==> config.mk <==
export PLATFORM = asap7
export DESIGN_NAME = clk_cal_disp_ctrl
export DESIGN_NICKNAME = d
export VERILOG_FILES = /design/src/rtl/clk_cal_disp_ctrl.sv
export SDC_FILE = /design/constraint.sdc
export NUM_CORES = 1
export LEC_CHECK = 0
export ABC_AREA = 1
export BUFFER_PORTS_ARGS = -buffer_cell BUFx2_ASAP7_75t_R
export CAP_MARGIN = 10
export CELL_PAD_IN_SITES_DETAIL_PLACEMENT = 0
export CELL_PAD_IN_SITES_GLOBAL_PLACEMENT = 1
export CORE_MARGIN = 0.75
export CORE_UTILIZATION = 48
export CORNER = WC
export DETAILED_ROUTE_END_ITERATION = 12
export PLACE_DENSITY = 0.93
export SLEW_MARGIN = 20
export SYNTH_ARGS = -nofsm -noshare
export SYNTH_HDL_FRONTEND = slang
export SYNTH_SLANG_ARGS = --single-unit
==> constraint.sdc <==
# times in ps, capacitances in fF
create_clock -name clk_100MHz -period 830 [get_ports clk_100MHz]
set_input_delay 166 -clock clk_100MHz [delete_from_list [all_inputs] [get_ports clk_100MHz]]
set_output_delay 166 -clock clk_100MHz [all_outputs]
set_load 0.5 [all_outputs]
==> src/rtl/clk_cal_disp_ctrl.sv <==
// Mode/display controller: rotates time/date/year on the shared 4-digit display and turns
// the mode/up/down buttons into single-cycle hour/minute adjust pulses with hold-to-repeat.
`timescale 1ns/1ps
module clk_cal_disp_ctrl #(
    parameter int unsigned T_TIME    = 10,
    parameter int unsigned T_DATE    = 3,
    parameter int unsigned T_YEAR    = 3,
    parameter int unsigned TIMEOUT_S = 15,
    parameter int unsigned HOLD_CYC  = 50000000,
    parameter int unsigned RPT_CYC   = 20000000
) (
    input  logic       clk_100MHz,
    input  logic       reset,
    input  logic       tick_1Hz,
    input  logic       btn_mode,
    input  logic       btn_up,
    input  logic       btn_down,
    input  logic [3:0] hr_10s,
    input  logic [3:0] hr_1s,
    input  logic [3:0] min_10s,
    input  logic [3:0] min_1s,
    input  logic [3:0] d_10s,
    input  logic [3:0] d_1s,
    input  logic [3:0] m_10s,
    input  logic [3:0] m_1s,
    input  logic [3:0] y_10s,
    input  logic [3:0] y_1s,
    output logic       inc_hour,
    output logic       dec_hour,
    output logic       inc_minute,
    output logic       dec_minute,
    output logic       stop,
    output logic [3:0] dig3,
    output logic [3:0] dig2,
    output logic [3:0] dig1,
    output logic [3:0] dig0,
    output logic       dp,
    output logic [2:0] mode
);

    typedef enum logic [2:0] {
        StShowTime = 3'd0,
        StShowDate = 3'd1,
        StShowYear = 3'd2,
        StSetHour  = 3'd3,
        StSetMin   = 3'd4
    } state_e;

    localparam logic [7:0]  TimeLast = 8'(T_TIME - 1);
    localparam logic [7:0]  DateLast = 8'(T_DATE - 1);
    localparam logic [7:0]  YearLast = 8'(T_YEAR - 1);
    localparam logic [7:0]  IdleLast = 8'(TIMEOUT_S - 1);
    localparam logic [31:0] HoldCyc  = 32'(HOLD_CYC);
    localparam logic [31:0] RptCyc   = 32'(RPT_CYC);
    localparam logic [3:0]  Blank    = 4'hF;

    state_e      state_q, state_d;
    logic [7:0]  sec_q, sec_d;
    logic [31:0] rpt_q, rpt_d;
    logic        rpt_run_q, rpt_run_d;
    logic        blink_q, blink_d;
    logic        mode_prev_q, up_prev_q, down_prev_q;

    logic        mode_press, up_press, down_press;
    logic        in_set, rpt_due, step_up, step_down;
    logic [7:0]  show_last;
    state_e      show_next;

    logic        inc_hour_d, dec_hour_d, inc_minute_d, dec_minute_d, stop_d, dp_d;
    logic [3:0]  dig3_d, dig2_d, dig1_d, dig0_d;

    assign mode_press = btn_mode & ~mode_prev_q;
    assign up_press   = btn_up & ~up_prev_q;
    assign down_press = btn_down & ~down_prev_q;
    assign in_set     = (state_q == StSetHour) || (state_q == StSetMin);
    // rpt_q counts held cycles since the last pulse; first gap is HOLD, later gaps RPT.
    assign rpt_due    = rpt_run_q ? (rpt_q == RptCyc) : (rpt_q == HoldCyc);
    assign mode       = state_q;

    always_comb begin
        show_last = TimeLast;
        show_next = StShowDate;
        case (state_q)
            StShowDate: begin
                show_last = DateLast;
                show_next = StShowYear;
            end
            StShowYear: begin
                show_last = YearLast;
                show_next = StShowTime;
            end
            default: ;
        endcase
    end

    always_comb begin
        state_d   = state_q;
        sec_d     = sec_q;
        rpt_d     = 32'd0;
        rpt_run_d = 1'b0;
        blink_d   = blink_q;
        step_up   = 1'b0;
        step_down = 1'b0;
        if (mode_press) begin
            case (state_q)
                StSetHour: state_d = StSetMin;
                StSetMin:  state_d = StShowTime;
                default:   state_d = StSetHour;
            endcase
            sec_d   = 8'd0;
            blink_d = 1'b0;
        end else if (in_set) begin
            if (tick_1Hz) begin
                blink_d = ~blink_q;
            end
            // Only a single held button drives adjusts; both or neither keep the counter at 0.
            if (btn_up ^ btn_down) begin
                if (up_press || down_press || rpt_due) begin
                    step_up   = btn_up;
                    step_down = btn_down;
                    rpt_d     = 32'd1;
                    rpt_run_d = ~(up_press | down_press);
                end else begin
                    rpt_d     = rpt_q + 32'd1;
                    rpt_run_d = rpt_run_q;
                end
            end
            if (up_press || down_press || step_up || step_down) begin
                sec_d = 8'd0;
            end else if (tick_1Hz) begin
                if (sec_q == IdleLast) begin
                    state_d   = StShowTime;
                    sec_d     = 8'd0;
                    blink_d   = 1'b0;
                    rpt_d     = 32'd0;
                    rpt_run_d = 1'b0;
                end else begin
                    sec_d = sec_q + 8'd1;
                end
            end
        end else if (tick_1Hz) begin
            if (sec_q == show_last) begin
                state_d = show_next;
                sec_d   = 8'd0;
                blink_d = 1'b0;
            end else begin
                sec_d   = sec_q + 8'd1;
                blink_d = ~blink_q;
            end
        end
    end

    // Outputs are registered from the next-state view so they line up with mode.
    always_comb begin
        inc_hour_d   = step_up && (state_q == StSetHour);
        dec_hour_d   = step_down && (state_q == StSetHour);
        inc_minute_d = step_up && (state_q == StSetMin);
        dec_minute_d = step_down && (state_q == StSetMin);
        stop_d       = (state_d == StSetHour) || (state_d == StSetMin);
        dig3_d       = hr_10s;
        dig2_d       = hr_1s;
        dig1_d       = min_10s;
        dig0_d       = min_1s;
        dp_d         = 1'b1;
        case (state_d)
            StShowTime: dp_d = ~blink_d;
            StShowDate: begin
                dig3_d = d_10s;
                dig2_d = d_1s;
                dig1_d = m_10s;
                dig0_d = m_1s;
            end
            StShowYear: begin
                dig3_d = 4'd2;
                dig2_d = 4'd0;
                dig1_d = y_10s;
                dig0_d = y_1s;
                dp_d   = 1'b0;
            end
            StSetHour: begin
                if (blink_d) begin
                    dig3_d = Blank;
                    dig2_d = Blank;
                end
            end
            StSetMin: begin
                if (blink_d) begin
                    dig1_d = Blank;
                    dig0_d = Blank;
                end
            end
            default: ;
        endcase
    end

    always_ff @(posedge clk_100MHz) begin
        if (reset) begin
            state_q     <= StShowTime;
            sec_q       <= 8'd0;
            rpt_q       <= 32'd0;
            rpt_run_q   <= 1'b0;
            blink_q     <= 1'b0;
            mode_prev_q <= 1'b1;
            up_prev_q   <= 1'b1;
            down_prev_q <= 1'b1;
            inc_hour    <= 1'b0;
            dec_hour    <= 1'b0;
            inc_minute  <= 1'b0;
            dec_minute  <= 1'b0;
            stop        <= 1'b0;
            dig3        <= Blank;
            dig2        <= Blank;
            dig1        <= Blank;
            dig0        <= Blank;
            dp          <= 1'b1;
        end else begin
            state_q     <= state_d;
            sec_q       <= sec_d;
            rpt_q       <= rpt_d;
            rpt_run_q   <= rpt_run_d;
            blink_q     <= blink_d;
            mode_prev_q <= btn_mode;
            up_prev_q   <= btn_up;
            down_prev_q <= btn_down;
            inc_hour    <= inc_hour_d;
            dec_hour    <= dec_hour_d;
            inc_minute  <= inc_minute_d;
            dec_minute  <= dec_minute_d;
            stop        <= stop_d;
            dig3        <= dig3_d;
            dig2        <= dig2_d;
            dig1        <= dig1_d;
            dig0        <= dig0_d;
            dp          <= dp_d;
        end
    end

endmodule

==> asap7_excerpts/config.mk <==
# Some lines of asap7/config.mk
# The design's config.mk overrides what is set with ?=.
export DONT_USE_CELLS          = *x1p*_ASAP7* *xp*_ASAP7*
export DONT_USE_CELLS          += SDF* ICG*
export IO_PLACER_H             ?= M4
export IO_PLACER_V             ?= M5
export MIN_ROUTING_LAYER       ?= M2
export MIN_CLK_ROUTING_LAYER   ?= M4
export MAX_ROUTING_LAYER       ?= M7
==> asap7_excerpts/tech.lef <==
# Some lines of asap7/lef/asap7_tech_1x_201209.lef
LAYER M2
  TYPE ROUTING ;
  DIRECTION HORIZONTAL ;
  WIDTH 0.018 ;
  PITCH 0.045 0.036 ;
END M2
LAYER M3
  TYPE ROUTING ;
  DIRECTION VERTICAL ;
  PITCH 0.036 ;
  WIDTH 0.018 ;
END M3
LAYER M4
  TYPE ROUTING ;
  DIRECTION HORIZONTAL ;
  PITCH 0.048 ;
  WIDTH 0.024 ;
END M4
LAYER M5
  TYPE ROUTING ;
  DIRECTION VERTICAL ;
  PITCH 0.048 ;
  WIDTH 0.024 ;
END M5
LAYER M6
  TYPE ROUTING ;
  DIRECTION HORIZONTAL ;
  PITCH 0.064 ;
  WIDTH 0.032 ;
END M6
LAYER M7
  TYPE ROUTING ;
  DIRECTION VERTICAL ;
  PITCH 0.064 ;
  WIDTH 0.032 ;
  TYPE ROUTING ;
  DIRECTION VERTICAL ;
END M7
# Some lines of asap7/lef/asap7sc7p5t_28_R_1x_220121a.lef
SITE asap7sc7p5t
  CLASS CORE ;
  SIZE 0.054 BY 0.270 ;
END asap7sc7p5t
==> asap7_excerpts/setRC.tcl <==
# Some lines of asap7/setRC.tcl
# kohm/um and fF/um, for estimates until the routed wires are extracted.
set_layer_rc -layer M2 -resistance 4.62311E-02 -capacitance 1.84542E-01
set_layer_rc -layer M3 -resistance 3.63251E-02 -capacitance 1.53955E-01
set_layer_rc -layer M4 -resistance 2.03083E-02 -capacitance 1.89434E-01
set_layer_rc -layer M5 -resistance 1.93005E-02 -capacitance 1.71593E-01
set_layer_rc -layer M6 -resistance 1.18619E-02 -capacitance 1.76146E-01
set_layer_rc -layer M7 -resistance 1.25311E-02 -capacitance 1.47030E-01
set_wire_rc -signal -resistance 3.23151E-02 -capacitance 1.73323E-01
set_wire_rc -clock -resistance 5.13971E-02 -capacitance 1.44549E-01
==> asap7_excerpts/cells.lib <==
/* An excerpt, not the whole library; the values are those that the flow read. It holds, for a
   selection of cell families, the type with the most instances after synthesis of run 1. It also
   covers part of the worst setup path after synthesis of run 1. Some of that path's arcs have their
   delay table, in full. Further tables are examples, with their first few index points only. All
   files have the units and conditions of the first. Everything else is left out. */
/* asap7/lib/NLDM/asap7sc7p5t_INVBUF_RVT_SS_nldm_220122.lib.gz */
library (asap7sc7p5t_INVBUF_RVT_SS_nldm_211120) {
  delay_model : table_lookup;
  capacitive_load_unit (1,ff);
  leakage_power_unit : "1pW";
  time_unit : "1ps";
  voltage_unit : "1V";
  nom_temperature : 100;
  nom_voltage : 0.63;
  operating_conditions (PVT_0P63V_100C) {
    process : 1;
    temperature : 100;
    voltage : 0.63;
  }
  cell (INVx1_ASAP7_75t_R) {
    area : 0.04374;
    leakage_power () {
      value : 707.158;
    }
    pin (Y) {
      direction : output;
      function : "!A";
      max_capacitance : 46.08;
    }
    pin (A) {
      direction : input;
      capacitance : 0.578766;
      rise_capacitance : 0.578766;
      fall_capacitance : 0.578112;
    }
  }
}
/* asap7/lib/NLDM/asap7sc7p5t_OA_RVT_SS_nldm_211120.lib.gz */
library (asap7sc7p5t_OA_RVT_SS_nldm_211120) {
  lu_table_template (delay_template_7x7_x1) {
    variable_1 : input_net_transition;
    variable_2 : total_output_net_capacitance;
  }
  cell (OAI21x1_ASAP7_75t_R) {
    area : 0.11664;
    pin (Y) {
      direction : output;
      function : "(!A1 * !A2) + (!B)";
      max_capacitance : 46.08;
      timing () {
        related_pin : "A1";
        timing_sense : negative_unate;
        timing_type : combinational;
        cell_rise (delay_template_7x7_x1) {
          index_1 ("5, 10, 20, 40, 80, 160, 320");
          index_2 ("0.72, 1.44, 2.88, 5.76, 11.52, 23.04, 46.08");
          values ( \
            "15.1121, 19.7883, 28.9971, 47.2945, 83.7666, 156.639, 302.286", \
            "16.5229, 21.1769, 30.4519, 48.7132, 85.1922, 158.079, 303.734", \
            "19.5484, 24.2141, 33.5061, 51.8059, 88.3018, 161.168, 306.681", \
            "24.8917, 30.4295, 39.6214, 58.0573, 94.6198, 167.424, 312.977", \
            "31.8561, 39.0261, 51.4414, 71.398, 107.616, 180.421, 324.972", \
            "40.9658, 50.5657, 66.8712, 93.0214, 134.208, 206.731, 351.596", \
            "53.2179, 65.57, 86.8311, 121.583, 175.307, 259.489, 403.246" \
          );
        }
      }
    }
    pin (A1) {
      direction : input;
      capacitance : 1.02824;
      rise_capacitance : 1.02824;
      fall_capacitance : 1.01848;
    }
    pin (A2) {
      direction : input;
      capacitance : 0.874367;
      rise_capacitance : 0.874367;
      fall_capacitance : 0.872499;
    }
    pin (B) {
      direction : input;
      capacitance : 1.16756;
      rise_capacitance : 1.16664;
      fall_capacitance : 1.16756;
    }
  }
}
/* asap7/lib/NLDM/asap7sc7p5t_SEQ_RVT_SS_nldm_220123.lib */
library (asap7sc7p5t_SEQ_RVT_SS_nldm_220123) {
  power_lut_template (passive_power_template_7x1) {
    variable_1 : input_transition_time;
  }
  cell (DFFHQNx1_ASAP7_75t_R) {
    area : 0.2916;
    leakage_power () {
      value : 3148.24;
    }
    pin (QN) {
      direction : output;
      function : "IQN";
      max_capacitance : 46.08;
    }
    pin (CLK) {
      direction : input;
      capacitance : 0.446638;
      rise_capacitance : 0.446567;
      fall_capacitance : 0.446638;
      internal_power () {
        when : "(!D * !QN)";
        fall_power (passive_power_template_7x1) {
          index_1 ("5, 10");
          values ( \
            "0.451302, 0.449199" \
          );
        }
      }
    }
    pin (D) {
      direction : input;
      capacitance : 0.524726;
      rise_capacitance : 0.524726;
      fall_capacitance : 0.518657;
    }
    ff (IQN,IQNN) {
      clocked_on : "CLK";
      next_state : "!D";
    }
  }
}
/* asap7/lib/NLDM/asap7sc7p5t_SIMPLE_RVT_SS_nldm_211120.lib.gz */
library (asap7sc7p5t_SIMPLE_RVT_SS_nldm_211120) {
  lu_table_template (delay_template_7x7_x1) {
    variable_1 : input_net_transition;
    variable_2 : total_output_net_capacitance;
  }
  cell (NAND2x1_ASAP7_75t_R) {
    area : 0.08748;
    leakage_power () {
      value : 1019.9;
    }
    pin (Y) {
      direction : output;
      function : "(!A) + (!B)";
      max_capacitance : 46.08;
      timing () {
        related_pin : "A";
        timing_sense : negative_unate;
        timing_type : combinational;
        cell_rise (delay_template_7x7_x1) {
          index_1 ("5, 10, 20, 40, 80, 160, 320");
          index_2 ("0.72, 1.44, 2.88, 5.76, 11.52, 23.04, 46.08");
          values ( \
            "15.0962, 19.883, 29.2549, 47.7918, 84.6969, 158.391, 305.688", \
            "16.7544, 21.5823, 30.9931, 49.4975, 86.3887, 160.096, 307.408", \
            "20.3222, 25.1208, 34.5319, 53.1347, 90.0094, 163.691, 310.89", \
            "27.0473, 32.5429, 42.1174, 60.3528, 97.3364, 171.251, 318.23", \
            "36.5192, 44.0199, 56.3233, 75.6876, 112.783, 186.234, 333.076", \
            "49.6106, 59.9014, 76.6312, 102.907, 143.096, 216.843, 363.528", \
            "67.8863, 81.7722, 104.887, 140.586, 195.538, 278.349, 425.004" \
          );
        }
      }
    }
    pin (A) {
      direction : input;
      capacitance : 0.924899;
      rise_capacitance : 0.924899;
      fall_capacitance : 0.89242;
    }
    pin (B) {
      direction : input;
      capacitance : 0.924444;
      rise_capacitance : 0.924352;
      fall_capacitance : 0.924444;
    }
  }
  cell (NOR2x1_ASAP7_75t_R) {
    area : 0.08748;
    leakage_power () {
      value : 1352.53;
    }
    pin (Y) {
      direction : output;
      function : "(!A * !B)";
      max_capacitance : 46.08;
    }
    pin (A) {
      direction : input;
      capacitance : 0.940205;
      rise_capacitance : 0.913092;
      fall_capacitance : 0.940205;
    }
    pin (B) {
      direction : input;
      capacitance : 0.955654;
      rise_capacitance : 0.955654;
      fall_capacitance : 0.953931;
    }
  }
}
Use of the excerpt's cells after synthesis of run 1
Cells by type
  INVx1: number 94, area of all instances 4.112 sq um
  NAND2x1: number 86, area of all instances 7.523 sq um
  NOR2x1: number 74, area of all instances 6.474 sq um
  DFFHQNx1: number 70, area of all instances 20.412 sq um
  OAI21x1: number 29, area of all instances 3.383 sq um
  types not in the excerpt (23): number 192, area of all instances 20.252 sq um
  all cells: number 545, area of all instances 62.155 sq um

Cell delays on the worst setup path before layout of run 1
Ideal clock, no wire load.
Start of the path
  path type: input-to-reg
  arrival at the input port: 166.0 ps
Arc by arc
  AO22x1: timing arc A2 -> Y, edge in and out rise -> rise, slew at the input 0.0 ps, fanout 3, output load 2.60 fF, cell delay 43.1 ps
  INVx1: timing arc A -> Y, edge in and out rise -> fall, slew at the input 45.1 ps, fanout 2, output load 1.66 fF, cell delay 26.0 ps
  AND2x2: timing arc B -> Y, edge in and out fall -> fall, slew at the input 27.4 ps, fanout 2, output load 1.60 fF, cell delay 36.9 ps
  OAI21x1: timing arc A1 -> Y, edge in and out fall -> rise, slew at the input 16.5 ps, fanout 8, output load 6.05 fF, cell delay 52.6 ps
  NAND2x1: timing arc B -> Y, edge in and out rise -> fall, slew at the input 96.3 ps, fanout 1, output load 0.88 fF, cell delay 25.4 ps
  AOI21x1: timing arc A2 -> Y, edge in and out fall -> rise, slew at the input 30.6 ps, fanout 1, output load 1.91 fF, cell delay 29.0 ps
  NAND2x2: timing arc B -> Y, edge in and out rise -> fall, slew at the input 41.6 ps, fanout 5, output load 5.03 fF, cell delay 29.1 ps
  NOR2x1: timing arc B -> Y, edge in and out fall -> rise, slew at the input 34.2 ps, fanout 6, output load 3.04 fF, cell delay 36.1 ps
  BUFx3: timing arc A -> Y, edge in and out rise -> rise, slew at the input 52.6 ps, fanout 10, output load 7.36 fF, cell delay 51.0 ps
  AND2x2: timing arc B -> Y, edge in and out rise -> rise, slew at the input 41.5 ps, fanout 1, output load 1.07 fF, cell delay 38.0 ps
  AOI21x1: timing arc B -> Y, edge in and out rise -> fall, slew at the input 16.7 ps, fanout 1, output load 0.89 fF, cell delay 13.8 ps
  NAND2x1: timing arc A -> Y, edge in and out fall -> rise, slew at the input 31.0 ps, fanout 1, output load 0.52 fF, cell delay 22.6 ps
End of the path
  arrival time: 569.6 ps
  data required time: 800.0 ps
  slack: 230.4 ps

==> flow_summary_export.csv, run 1 <==
group,metric,value,unit
status,status,"complete, no violations",
synth,ys_ff_latch,70,
synth,synth_compound_area_share,15.6,%
sta,fin_tns_setup,0,ps
finish,diodes,0,
finish,area_growth,13.8,%
cts,htreeDepth,3,
setup_path,cp-start-kind,"flip-flop",
setup_path,r2r_slack,138,ps
cts,clk_pin_slew,35,ps
drt,vias,4367,
setup_path,crit_cells,12,
drt,routedWlPerCell,1.55,um
sta,slew_viol_final,0,
global_route,global_route.overflow_total,0,
setup_path,max_stage_delay,124,ps
synth,synthAdderAreaFrac,0,%
drt,detail_route.drc_violations,0,
finish,drive_above_1_share,22.4,%
sta,finalSetupViolations,0,
min_path,whs_path_depth,3,
cts,cts-buffers-inserted,9,
sta,fmax,1440,MHz
synth,yosysTopAreaCell,"DFFHQNx1",
min_path,hold_path_class,"in -> reg",
finish,nNetsFinal,662,
setup_path,crit_arrival,782,ps
sta,grt_setup_unrepaired,"false",
finish,multi_input_area,36.5,um^2
floorplan,die_area,166,um^2
setup_path,ff2ff_path_depth,12,
synth,async_reset_ff_share,0,%
synth,syn_inst,545,
sta,relSlewSlack,40.9,%
floorplan,start_util,49.5,%
sta,timing.hold.ws,99.6,ps
placed_design,dp_hpwl,901,um
synth,yosysWarnings,1,
synth,synth_xor_area_share,0.258,%
sta,fin_crit_sh,83.4,%
cts,postCtsSetupRepairBufs,0,
power_and_ir_drop,p_per_area,2880,mW/mm^2
power_and_ir_drop,vdd_ir_drop_max,1.11,mV
finish,regArea,20.4,um^2
setup_path,worst-path-buf-inv,0,
synth,synth_top_area_share,32.8,%
drt,postRouteAntennaNets,0,
global_route,grt_pass1_vias,4462,
cts,tritoncts,"done",
drt,drtIter0Drc,50,
finish,utilization,56.4,%
synth,syn_nets,591,
cts,ctsResizeCount,0,
synth,synth.distinct_cells,28,
synth,synth_common_cells,"INVx1, NAND2x1, NOR2x1, DFFHQNx1, AND3x1",
sta,tightest_slew,189,ps
setup_path,critPathKind,"reg -> reg",
synth,yosysSeqAreaShare,32.8,%
cts,worstSkewPairLatency,93,ps
placed_design,pre_cts_ws,139,ps
drt,vias_per_cell,6.21,
drt,wirelength,1090,um
global_route,grt_pass1_wl,1830,um
synth,synth_area_leaders,"DFFHQNx1, NAND2x1, NOR2x1",
sta,fin_skew,6.88,ps
floorplan,num_rows,41,
floorplan,die_y,12.9,um
synth,synth_comb_area_leader,"simple AND/OR/NAND/NOR gates",
drt,first_pass_iters,3,
global_route,grt_usage,8.56,%
cts,clockBufferDepth,2,
global_route,grt_max_degree,30,
power_and_ir_drop,p_leak,827,nW
synth,synthSimpleGateAreaFrac,42.8,%
finish,n_fill_cell,700,
sta,fin_ws,138,ps
cts,numClockSinks,70,
floorplan,ioPinCount,71,
placed_design,io_buffers,70,
sta,finalCriticalPeriod,692,ps
setup_path,end_kind,"flip-flop",
cts,root_buffer,"BUFx4",
synth,synth_most_common_cell,"INVx1",
sta,finalHoldViolations,0,
setup_path,crit_chain,"OAI21x1, NOR2x2, OAI21x1, NOR2x1, NAND2x1, AOI21x1, NAND2x1, OAI21x1, AOI21x1, NOR3x1, AOI21x1, NAND3x1",
job,maxCapViolCount,0,
synth,syn_area,62.2,um^2
floorplan,die_x,12.9,um
synth,synth_flop_cell,"DFFHQNx1",
setup_path,worstPathRequired,919,ps
placed_design,gp_congestion,0.557,
setup_path,slowest_stage,"DFFHQNx1",
synth,avgSynthCellArea,0.114,um^2
setup_path,cp_max_fo,12,
cts,hold_buffers,0,
floorplan,core-area,126,um^2
setup_path,path_delay_family,"compound AO/OA/AOI/OAI gates",
## kinds of logic after synthesis
logic type	after synthesis
simple gates	282
buf+inv	107
compound gates	85
flops	70
xor+xnor	1
## final timing paths
kind | startpoint | to
worst min register to register | rpt_q[28]$_SDFF_PP0_ | rpt_q[28]$_SDFF_PP0_
worst max-delay path | mode[0]$_SDFF_PP0_ | dig3[1]$_SDFF_PP1_
worst max register to register | mode[0]$_SDFF_PP0_ | dig3[1]$_SDFF_PP1_
worst min-delay path | hr_10s[0] | dig3[0]$_SDFF_PP1_
## sequential cells by signal (all words and copies together) (netlist names), 3 cells and up
| name | cells |
|---|---|
| sec_q | 8 |
| dig1 | 4 |
| dig2 | 4 |
| rpt_q | 32 |
| dig0 | 4 |
| mode | 3 |
| dig3 | 4 |
## layer usage
layer,vias up,track usage (%),wire length (um)
M7,-,0,0
M3,174,18.4,561
M4,62,3.06,64
M5,0,2.72,43
M2,2281,17.3,419
M1,1850,-,-
M6,0,0,0
## placed cells by master, fill, tap and decap left out, drive strengths merged
master and instances:
AND2 28, AND3 50, AND4 1, AO21 7, AO22 1, AOI21 35
AOI211 1, BUF 84, DFFHQN 70, INV 99, NAND2 89, NAND3 11
NOR2 77, NOR3 8, OA21 9, OA211 1, OAI21 29, OAI22 2
OR2 5, OR3 10, OR4 3, XOR2 1
## layout make-up
type	count	share of cell area, %
tap	82	3.38
multi-input combinational	368	51.5
clock inverter	3	0.350
sequential	70	28.9
clock buffer	13	2.60
timing repair buffer	71	7.32
inverter	96	5.98
## worst reg2reg max path: stages (launching register included)
cell      delay, ps
DFFHQNx1        124
OAI21x1          55
NOR2x2           38
OAI21x1          36
NOR2x1           32
NAND2x1          36
AOI21x1          22
NAND2x1          35
OAI21x1          24
AOI21x1          93
NOR3x1          106
AOI21x1          63
NAND3x1          26
## stage by stage
step / std cells / power [mW] / instance area, um^2
2_1_floorplan: 545 / 0.133 / 62.2
3_3_place_gp: 687 / 0.143 / 68.7
3_5_place_dp: 687 / 0.144 / 68.7
4_1_cts: 703 / 0.205 / 70.7
5_1_grt: 703 / 0.210 / 70.7
6_report: 703 / 0.204 / 70.7
## power by group
part / internal [mW] / switching (mW) / total [mW]
sequential: 0.0858 / 0.00228 / 0.0883
clock: 0.0349 / 0.0288 / 0.0637
combinational: 0.0202 / 0.0312 / 0.0520
total: 0.141 / 0.0622 / 0.204
No activity file was read; power rests on OpenSTA's default activity.
==> run 2, diff against run 1 <==
CORE_UTILIZATION = 45   (was 48)
PLACE_DENSITY = 0.89   (was 0.93)
clock period = 694 ps   (was 830 ps; I/O delays follow)
==> run 2 against run 1 <==
Compared with the run above: setup slack lost 99 ps; sequential power grew 20%; register-to-register slack lost 99 ps; largest cell class unchanged.
==> flow_summary_export.csv, run 2 (synthesis results as in run 1) <==
group,metric,value,unit
placed_design,dp.cells,696,
drt,vias,4452,
job,maxCapViolCount,0,
drt,routedWlPerCell,1.58,um
finish,regMostFlops,"rpt_q",
setup_path,r2r-end,"dig1[0]$_SDFF_PP1_",
floorplan,die_area,176,um^2
finish,diodes,0,
sta,fin_tns_setup,0,ps
finish,nNetsFinal,671,
floorplan,core-area,136,um^2
setup_path,ff2ff_path_depth,13,
sta,finalHoldViolations,0,
global_route,global_route.overflow_total,0,
setup_path,crit_cells,13,
sta,fin_crit_sh,94.4,%
sta,grt_setup_unrepaired,"false",
setup_path,cp_common_cell,"OAI21x1",
floorplan,num_rows,43,
placed_design,pre_cts_ws,31.7,ps
sta,slew_viol_final,0,
finish,top_regs,"rpt_q x32, sec_q x8",
sta,timing.hold.ws,67.4,ps
finish,regArea,20.4,um^2
status,status,"complete, no violations",
sta,tightest_slew,149,ps
finish,largest_reg_flops,32,
finish,layout_commonest_cell,"INVx1",
power_and_ir_drop,p_leak,850,nW
setup_path,worst-path-buf-inv,2,
floorplan,ioPinCount,71,
setup_path,r2r_slack,39,ps
sta,fin_skew,7.84,ps
cts,cts-buffers-inserted,9,
setup_path,cp_max_fo,8,
sta,fmax,1530,MHz
setup_path,endpoint,"dig1[0]$_SDFF_PP1_",
drt,wirelength,1130,um
cts,htreeDepth,3,
global_route,grt_pass1_vias,4494,
global_route,grt_pass1_wl,1890,um
sta,finalSetupViolations,0,
setup_path,crit_arrival,728,ps
setup_path,critPathKind,"reg -> reg",
floorplan,die_x,13.3,um
setup_path,slowest_stage,"DFFHQNx2",
setup_path,crit_chain,"OAI21x1, NOR2x2, OAI21x1, NOR2x1, NAND2x1, OA21x2, OAI21x1, AOI21x1, BUFx2, AOI21x1, OAI21x1, INVx1, NAND2x1",
global_route,grt_max_degree,20,
finish,drive_above_1_share,23.8,%
setup_path,path_delay_family,"compound AO/OA/AOI/OAI gates",
finish,n_fill_cell,737,
finish,area_growth,16.0,%
power_and_ir_drop,vdd_ir_drop_max,1.28,mV
cts,root_buffer,"BUFx4",
drt,detail_route.drc_violations,0,
setup_path,r2r-start,"mode[0]$_SDFF_PP0_",
setup_path,worstPathRequired,766,ps
setup_path,end_kind,"flip-flop",
cts,clockBufferDepth,2,
sta,relSlewSlack,53.4,%
sta,fin_ws,38.9,ps
finish,layout_common_cells,"INVx1, NAND2x1, BUFx2",
placed_design,gp_congestion,0.608,
setup_path,worst_setup_path_startpoint,"mode[0]$_SDFF_PP0_",
drt,postRouteAntennaNets,0,
min_path,hold_path_class,"in -> reg",
cts,clk_pin_slew,41,ps
drt,vias_per_cell,6.22,
setup_path,max_stage_delay,127,ps
placed_design,io_buffers,70,
cts,numClockSinks,70,
setup_path,cp-start-kind,"flip-flop",
placed_design,dp_hpwl,919,um
cts,tritoncts,"done",
drt,first_pass_iters,3,
power_and_ir_drop,p_per_area,3510,mW/mm^2
cts,worstSkewPairLatency,96,ps
finish,multi_input_area,36.5,um^2
floorplan,die_y,13.3,um
finish,fin_cells,716,
sta,finalCriticalPeriod,655,ps
global_route,grt_usage,8.32,%
drt,drtIter0Drc,86,
floorplan,start_util,45.7,%
## run 2: cell count changes in the layout (fill, tap and decap cells not counted)
cell	previous run	this run
BUFx10	2	0
DFFHQNx2	0	2
CKINVDCx5p33	0	1
BUFx24	1	2
DFFHQNx1	70	68
INVx6	0	2
BUFx2	72	78
BUFx5	0	1
BUFx6f	0	1
INVx3	2	1
## run 2: worst min-delay path by stage
stage                                     start                     to  slack (ps)  cells past startpoint
final                                  hr_1s[2]     dig2[2]$_SDFF_PP1_          67                      3
after global routing                  hr_10s[0]     dig3[0]$_SDFF_PP1_          60                      3
after CTS                              hr_1s[2]     dig2[2]$_SDFF_PP1_          64                      3
after detailed placement  sec_q[7]$_SDFFE_PP0P_  sec_q[7]$_SDFFE_PP0P_         105                      1
after global placement    sec_q[5]$_SDFFE_PP0P_  sec_q[5]$_SDFFE_PP0P_         102                      2
after floorplan            rpt_q[28]$_SDFF_PP0_   rpt_q[28]$_SDFF_PP0_          98                      1
## run 2: what timing repair did
item,in CTS,in global routing
gates resized for setup,0,2
endpoints found under the hold margin,0,0
endpoints found under the setup margin,0,13
setup buffers,0,4
hold buffers,0,0
## run 2: final cells by class
cell class / count / share of cell area, %
clock inverter: 5 / 1.01
clock buffer: 11 / 2.49
timing repair buffer: 80 / 8.25
multi-input combinational: 368 / 50.6
tap: 86 / 3.48
inverter: 96 / 5.86
sequential: 70 / 28.4
## run 2: worst min-delay path, cell delays in order
cell and delay [ps]:
BUFx2 24, AOI21x1 13, OAI21x1 13
## run 2: metrics by stage
stage / power (mW) / util (%) / cell area, um^2
floorplan: 0.159 / - / 62.2
CTS: 0.253 / 52.7 / 71.7
finish: 0.253 / 53.0 / 72.1
global placement: 0.172 / 50.9 / 69.2
detailed placement: 0.172 / 50.9 / 69.2
global route: 0.262 / 53.0 / 72.1
## run 2: power breakdown
group	total [mW]	switching, mW	internal (mW)
clock network	0.0832	0.0384	0.0447
registers	0.106	0.00281	0.102
logic	0.0647	0.0379	0.0262
total	0.253	0.0791	0.173
## run 2: metal layers
metal	wire length, um	vias to the layer above	GRT usage [%]
M1	-	1868	-
M2	438	2327	17.2
M3	578	190	17.6
M4	63	67	2.40
M5	48	0	3.32
M6	0	0	0
M7	0	-	0
==> run 3, diff against run 2 <==
CTS_CLUSTER_SIZE = 12   (was unset)
REMOVE_ABC_BUFFERS = 1   (was unset)
==> run 3 against run 2 <==
Compared with the run above: clock skew shrank 0.48 ps; global-route usage is 0.090 points lower; die area did not move; sequential power hardly changed; critical path type unchanged; critical endpoint is now dig3[1]$_SDFF_PP1_.
==> flow_summary_export.csv, run 3 (synthesis results as in run 1) <==
group,metric,value,unit
sta,fmax,1510,MHz
sta,tightest_slew,159,ps
power_and_ir_drop,p_total,0.255,mW
cts,clk_pin_slew,40,ps
finish,drive_above_1_share,23.1,%
power_and_ir_drop,p_leak,849,nW
setup_path,cp-start-kind,"flip-flop",
sta,finalCriticalPeriod,661,ps
setup_path,critPathKind,"reg -> reg",
floorplan,die_y,13.3,um
placed_design,dp.cells,697,
sta,slew_viol_final,0,
cts,tritoncts,"done",
global_route,grt_max_degree,16,
status,status,"complete, no violations",
global_route,grt_pass1_wl,1880,um
finish,fin_cells,713,
power_and_ir_drop,vdd_ir_drop_max,1.34,mV
floorplan,ioPinCount,71,
floorplan,die_x,13.3,um
sta,fin_crit_sh,95.2,%
sta,grt_setup_unrepaired,"false",
sta,fin_skew,7.36,ps
floorplan,start_util,45.7,%
finish,top_regs,"rpt_q x32, sec_q x8",
drt,drtIter0Drc,81,
floorplan,core-area,136,um^2
cts,postCtsSetupRepairBufs,0,
setup_path,crit_arrival,731,ps
power_and_ir_drop,p_per_area,3540,mW/mm^2
cts,hold_buffers,0,
drt,detail_route.drc_violations,0,
drt,wirelength,1090,um
cts,worstSkewPairLatency,96,ps
sta,finalHoldViolations,0,
min_path,whs_path_depth,3,
setup_path,worstPathRequired,764,ps
setup_path,max_stage_delay,146,ps
placed_design,dp_hpwl,895,um
finish,largest_reg_flops,32,
finish,diodes,0,
min_path,holdPathEnd,"dig2[2]$_SDFF_PP1_",
cts,root_buffer,"BUFx4",
setup_path,crit_chain,"NOR2x1, NAND2x1, NOR2x1, NOR2x1, NOR2x1, AOI21x1, OAI21x1, OAI21x1, AOI21x1, NOR3x1, AOI21x1, NAND3x1",
setup_path,r2r-end,"dig3[1]$_SDFF_PP1_",
drt,postRouteAntennaNets,0,
sta,timing.hold.ws,67.1,ps
cts,htreeDepth,3,
drt,vias,4372,
cts,cts-buffers-inserted,9,
setup_path,end_kind,"flip-flop",
sta,relSlewSlack,50.3,%
global_route,global_route.overflow_total,0,
job,maxCapViolCount,0,
finish,layout_commonest_cell,"INVx1",
setup_path,worst_setup_path_startpoint,"rpt_run_q$_SDFF_PP0_",
finish,regMostFlops,"rpt_q",
setup_path,cp_common_cell,"NOR2x1",
cts,ctsResizeCount,0,
min_path,hold_path_class,"in -> reg",
cts,clockBufferDepth,2,
sta,finalSetupViolations,0,
setup_path,r2r-start,"rpt_run_q$_SDFF_PP0_",
placed_design,gp_congestion,0.555,
setup_path,ff2ff_path_depth,12,
finish,nNetsFinal,668,
finish,area_growth,16.0,%
cts,numClockSinks,70,
finish,layout_common_cells,"INVx1, NAND2x1, BUFx2",
drt,routedWlPerCell,1.53,um
global_route,grt_pass1_vias,4411,
setup_path,slowest_stage,"DFFHQNx1",
drt,first_pass_iters,4,
drt,vias_per_cell,6.13,
setup_path,cp_max_fo,9,
min_path,hp-start,"hr_1s[2]",
setup_path,r2r_slack,33,ps
placed_design,io_buffers,70,
floorplan,die_area,176,um^2
global_route,grt_usage,8.23,%
sta,fin_tns_setup,0,ps
floorplan,num_rows,43,
run 3: changes by cell type in the layout (fill, tap and decap cells not counted), sizes merged:
cell,delta
CKINVDC,+1
INV,-2
BUF,-2
run 3: where the power goes:
part | leakage [nW] | internal, mW | switching (mW)
logic | 610 | 0.0248 | 0.0373
registers | 192 | 0.102 | 0.00256
clock network | 46.6 | 0.0489 | 0.0382
run 3: critical path: cells and delay by family (launching register included):
kind             cells  cell delay (ps)
AO/OA/AOI/OAI        5              215
AND/OR/NAND/NOR      7              271
flip-flops           1              146
run 3: stage by stage:
stage                     utilization [%]  setup WS [ps]  instance area, um^2
after detailed placement             50.9           35.2                 69.3
after global placement               50.9           50.8                 69.3
final                                53.0           33.4                 72.1
after floorplan                         -           40.7                 61.1
after global routing                 53.0          0.905                 72.1
after CTS                            53.0           35.1                 72.1
run 3: area by class of cell:
cell class / count / area [um^2]
flip-flops and latches: 70 / 20.4
fillers: 737 / 63.9
clock inverters: 4 / 0.860
clock buffers: 12 / 2.00
multi-input cells: 368 / 36.5
inverters: 96 / 4.23
repair buffers: 77 / 5.67
well taps: 86 / 2.51
run 3: how the worst max path moves through the flow:
stage / end / slack [ps] / depth (start not counted)
final: dig3[1]$_SDFF_PP1_ / 33 / 12
after floorplan: dig2[1]$_SDFF_PP1_ / 41 / 12
after global placement: dig0[1]$_SDFF_PP1_ / 51 / 11
after global routing: dig3[1]$_SDFF_PP1_ / 0.9 / 12
after detailed placement: dig0[1]$_SDFF_PP1_ / 35 / 11
after CTS: dig3[1]$_SDFF_PP1_ / 35 / 12
run 3: per-layer routing:
layer  vias up  GRT usage, %  wire length, um  share of wire, %
M7           -             0                0                 0
M6           0             0                0                 0
M5           0          3.23               49               4.5
M4          61          3.14               70               6.4
M3         177          16.8              554                51
M2        2272          17.0              417                38
M1        1862             -                -                 -
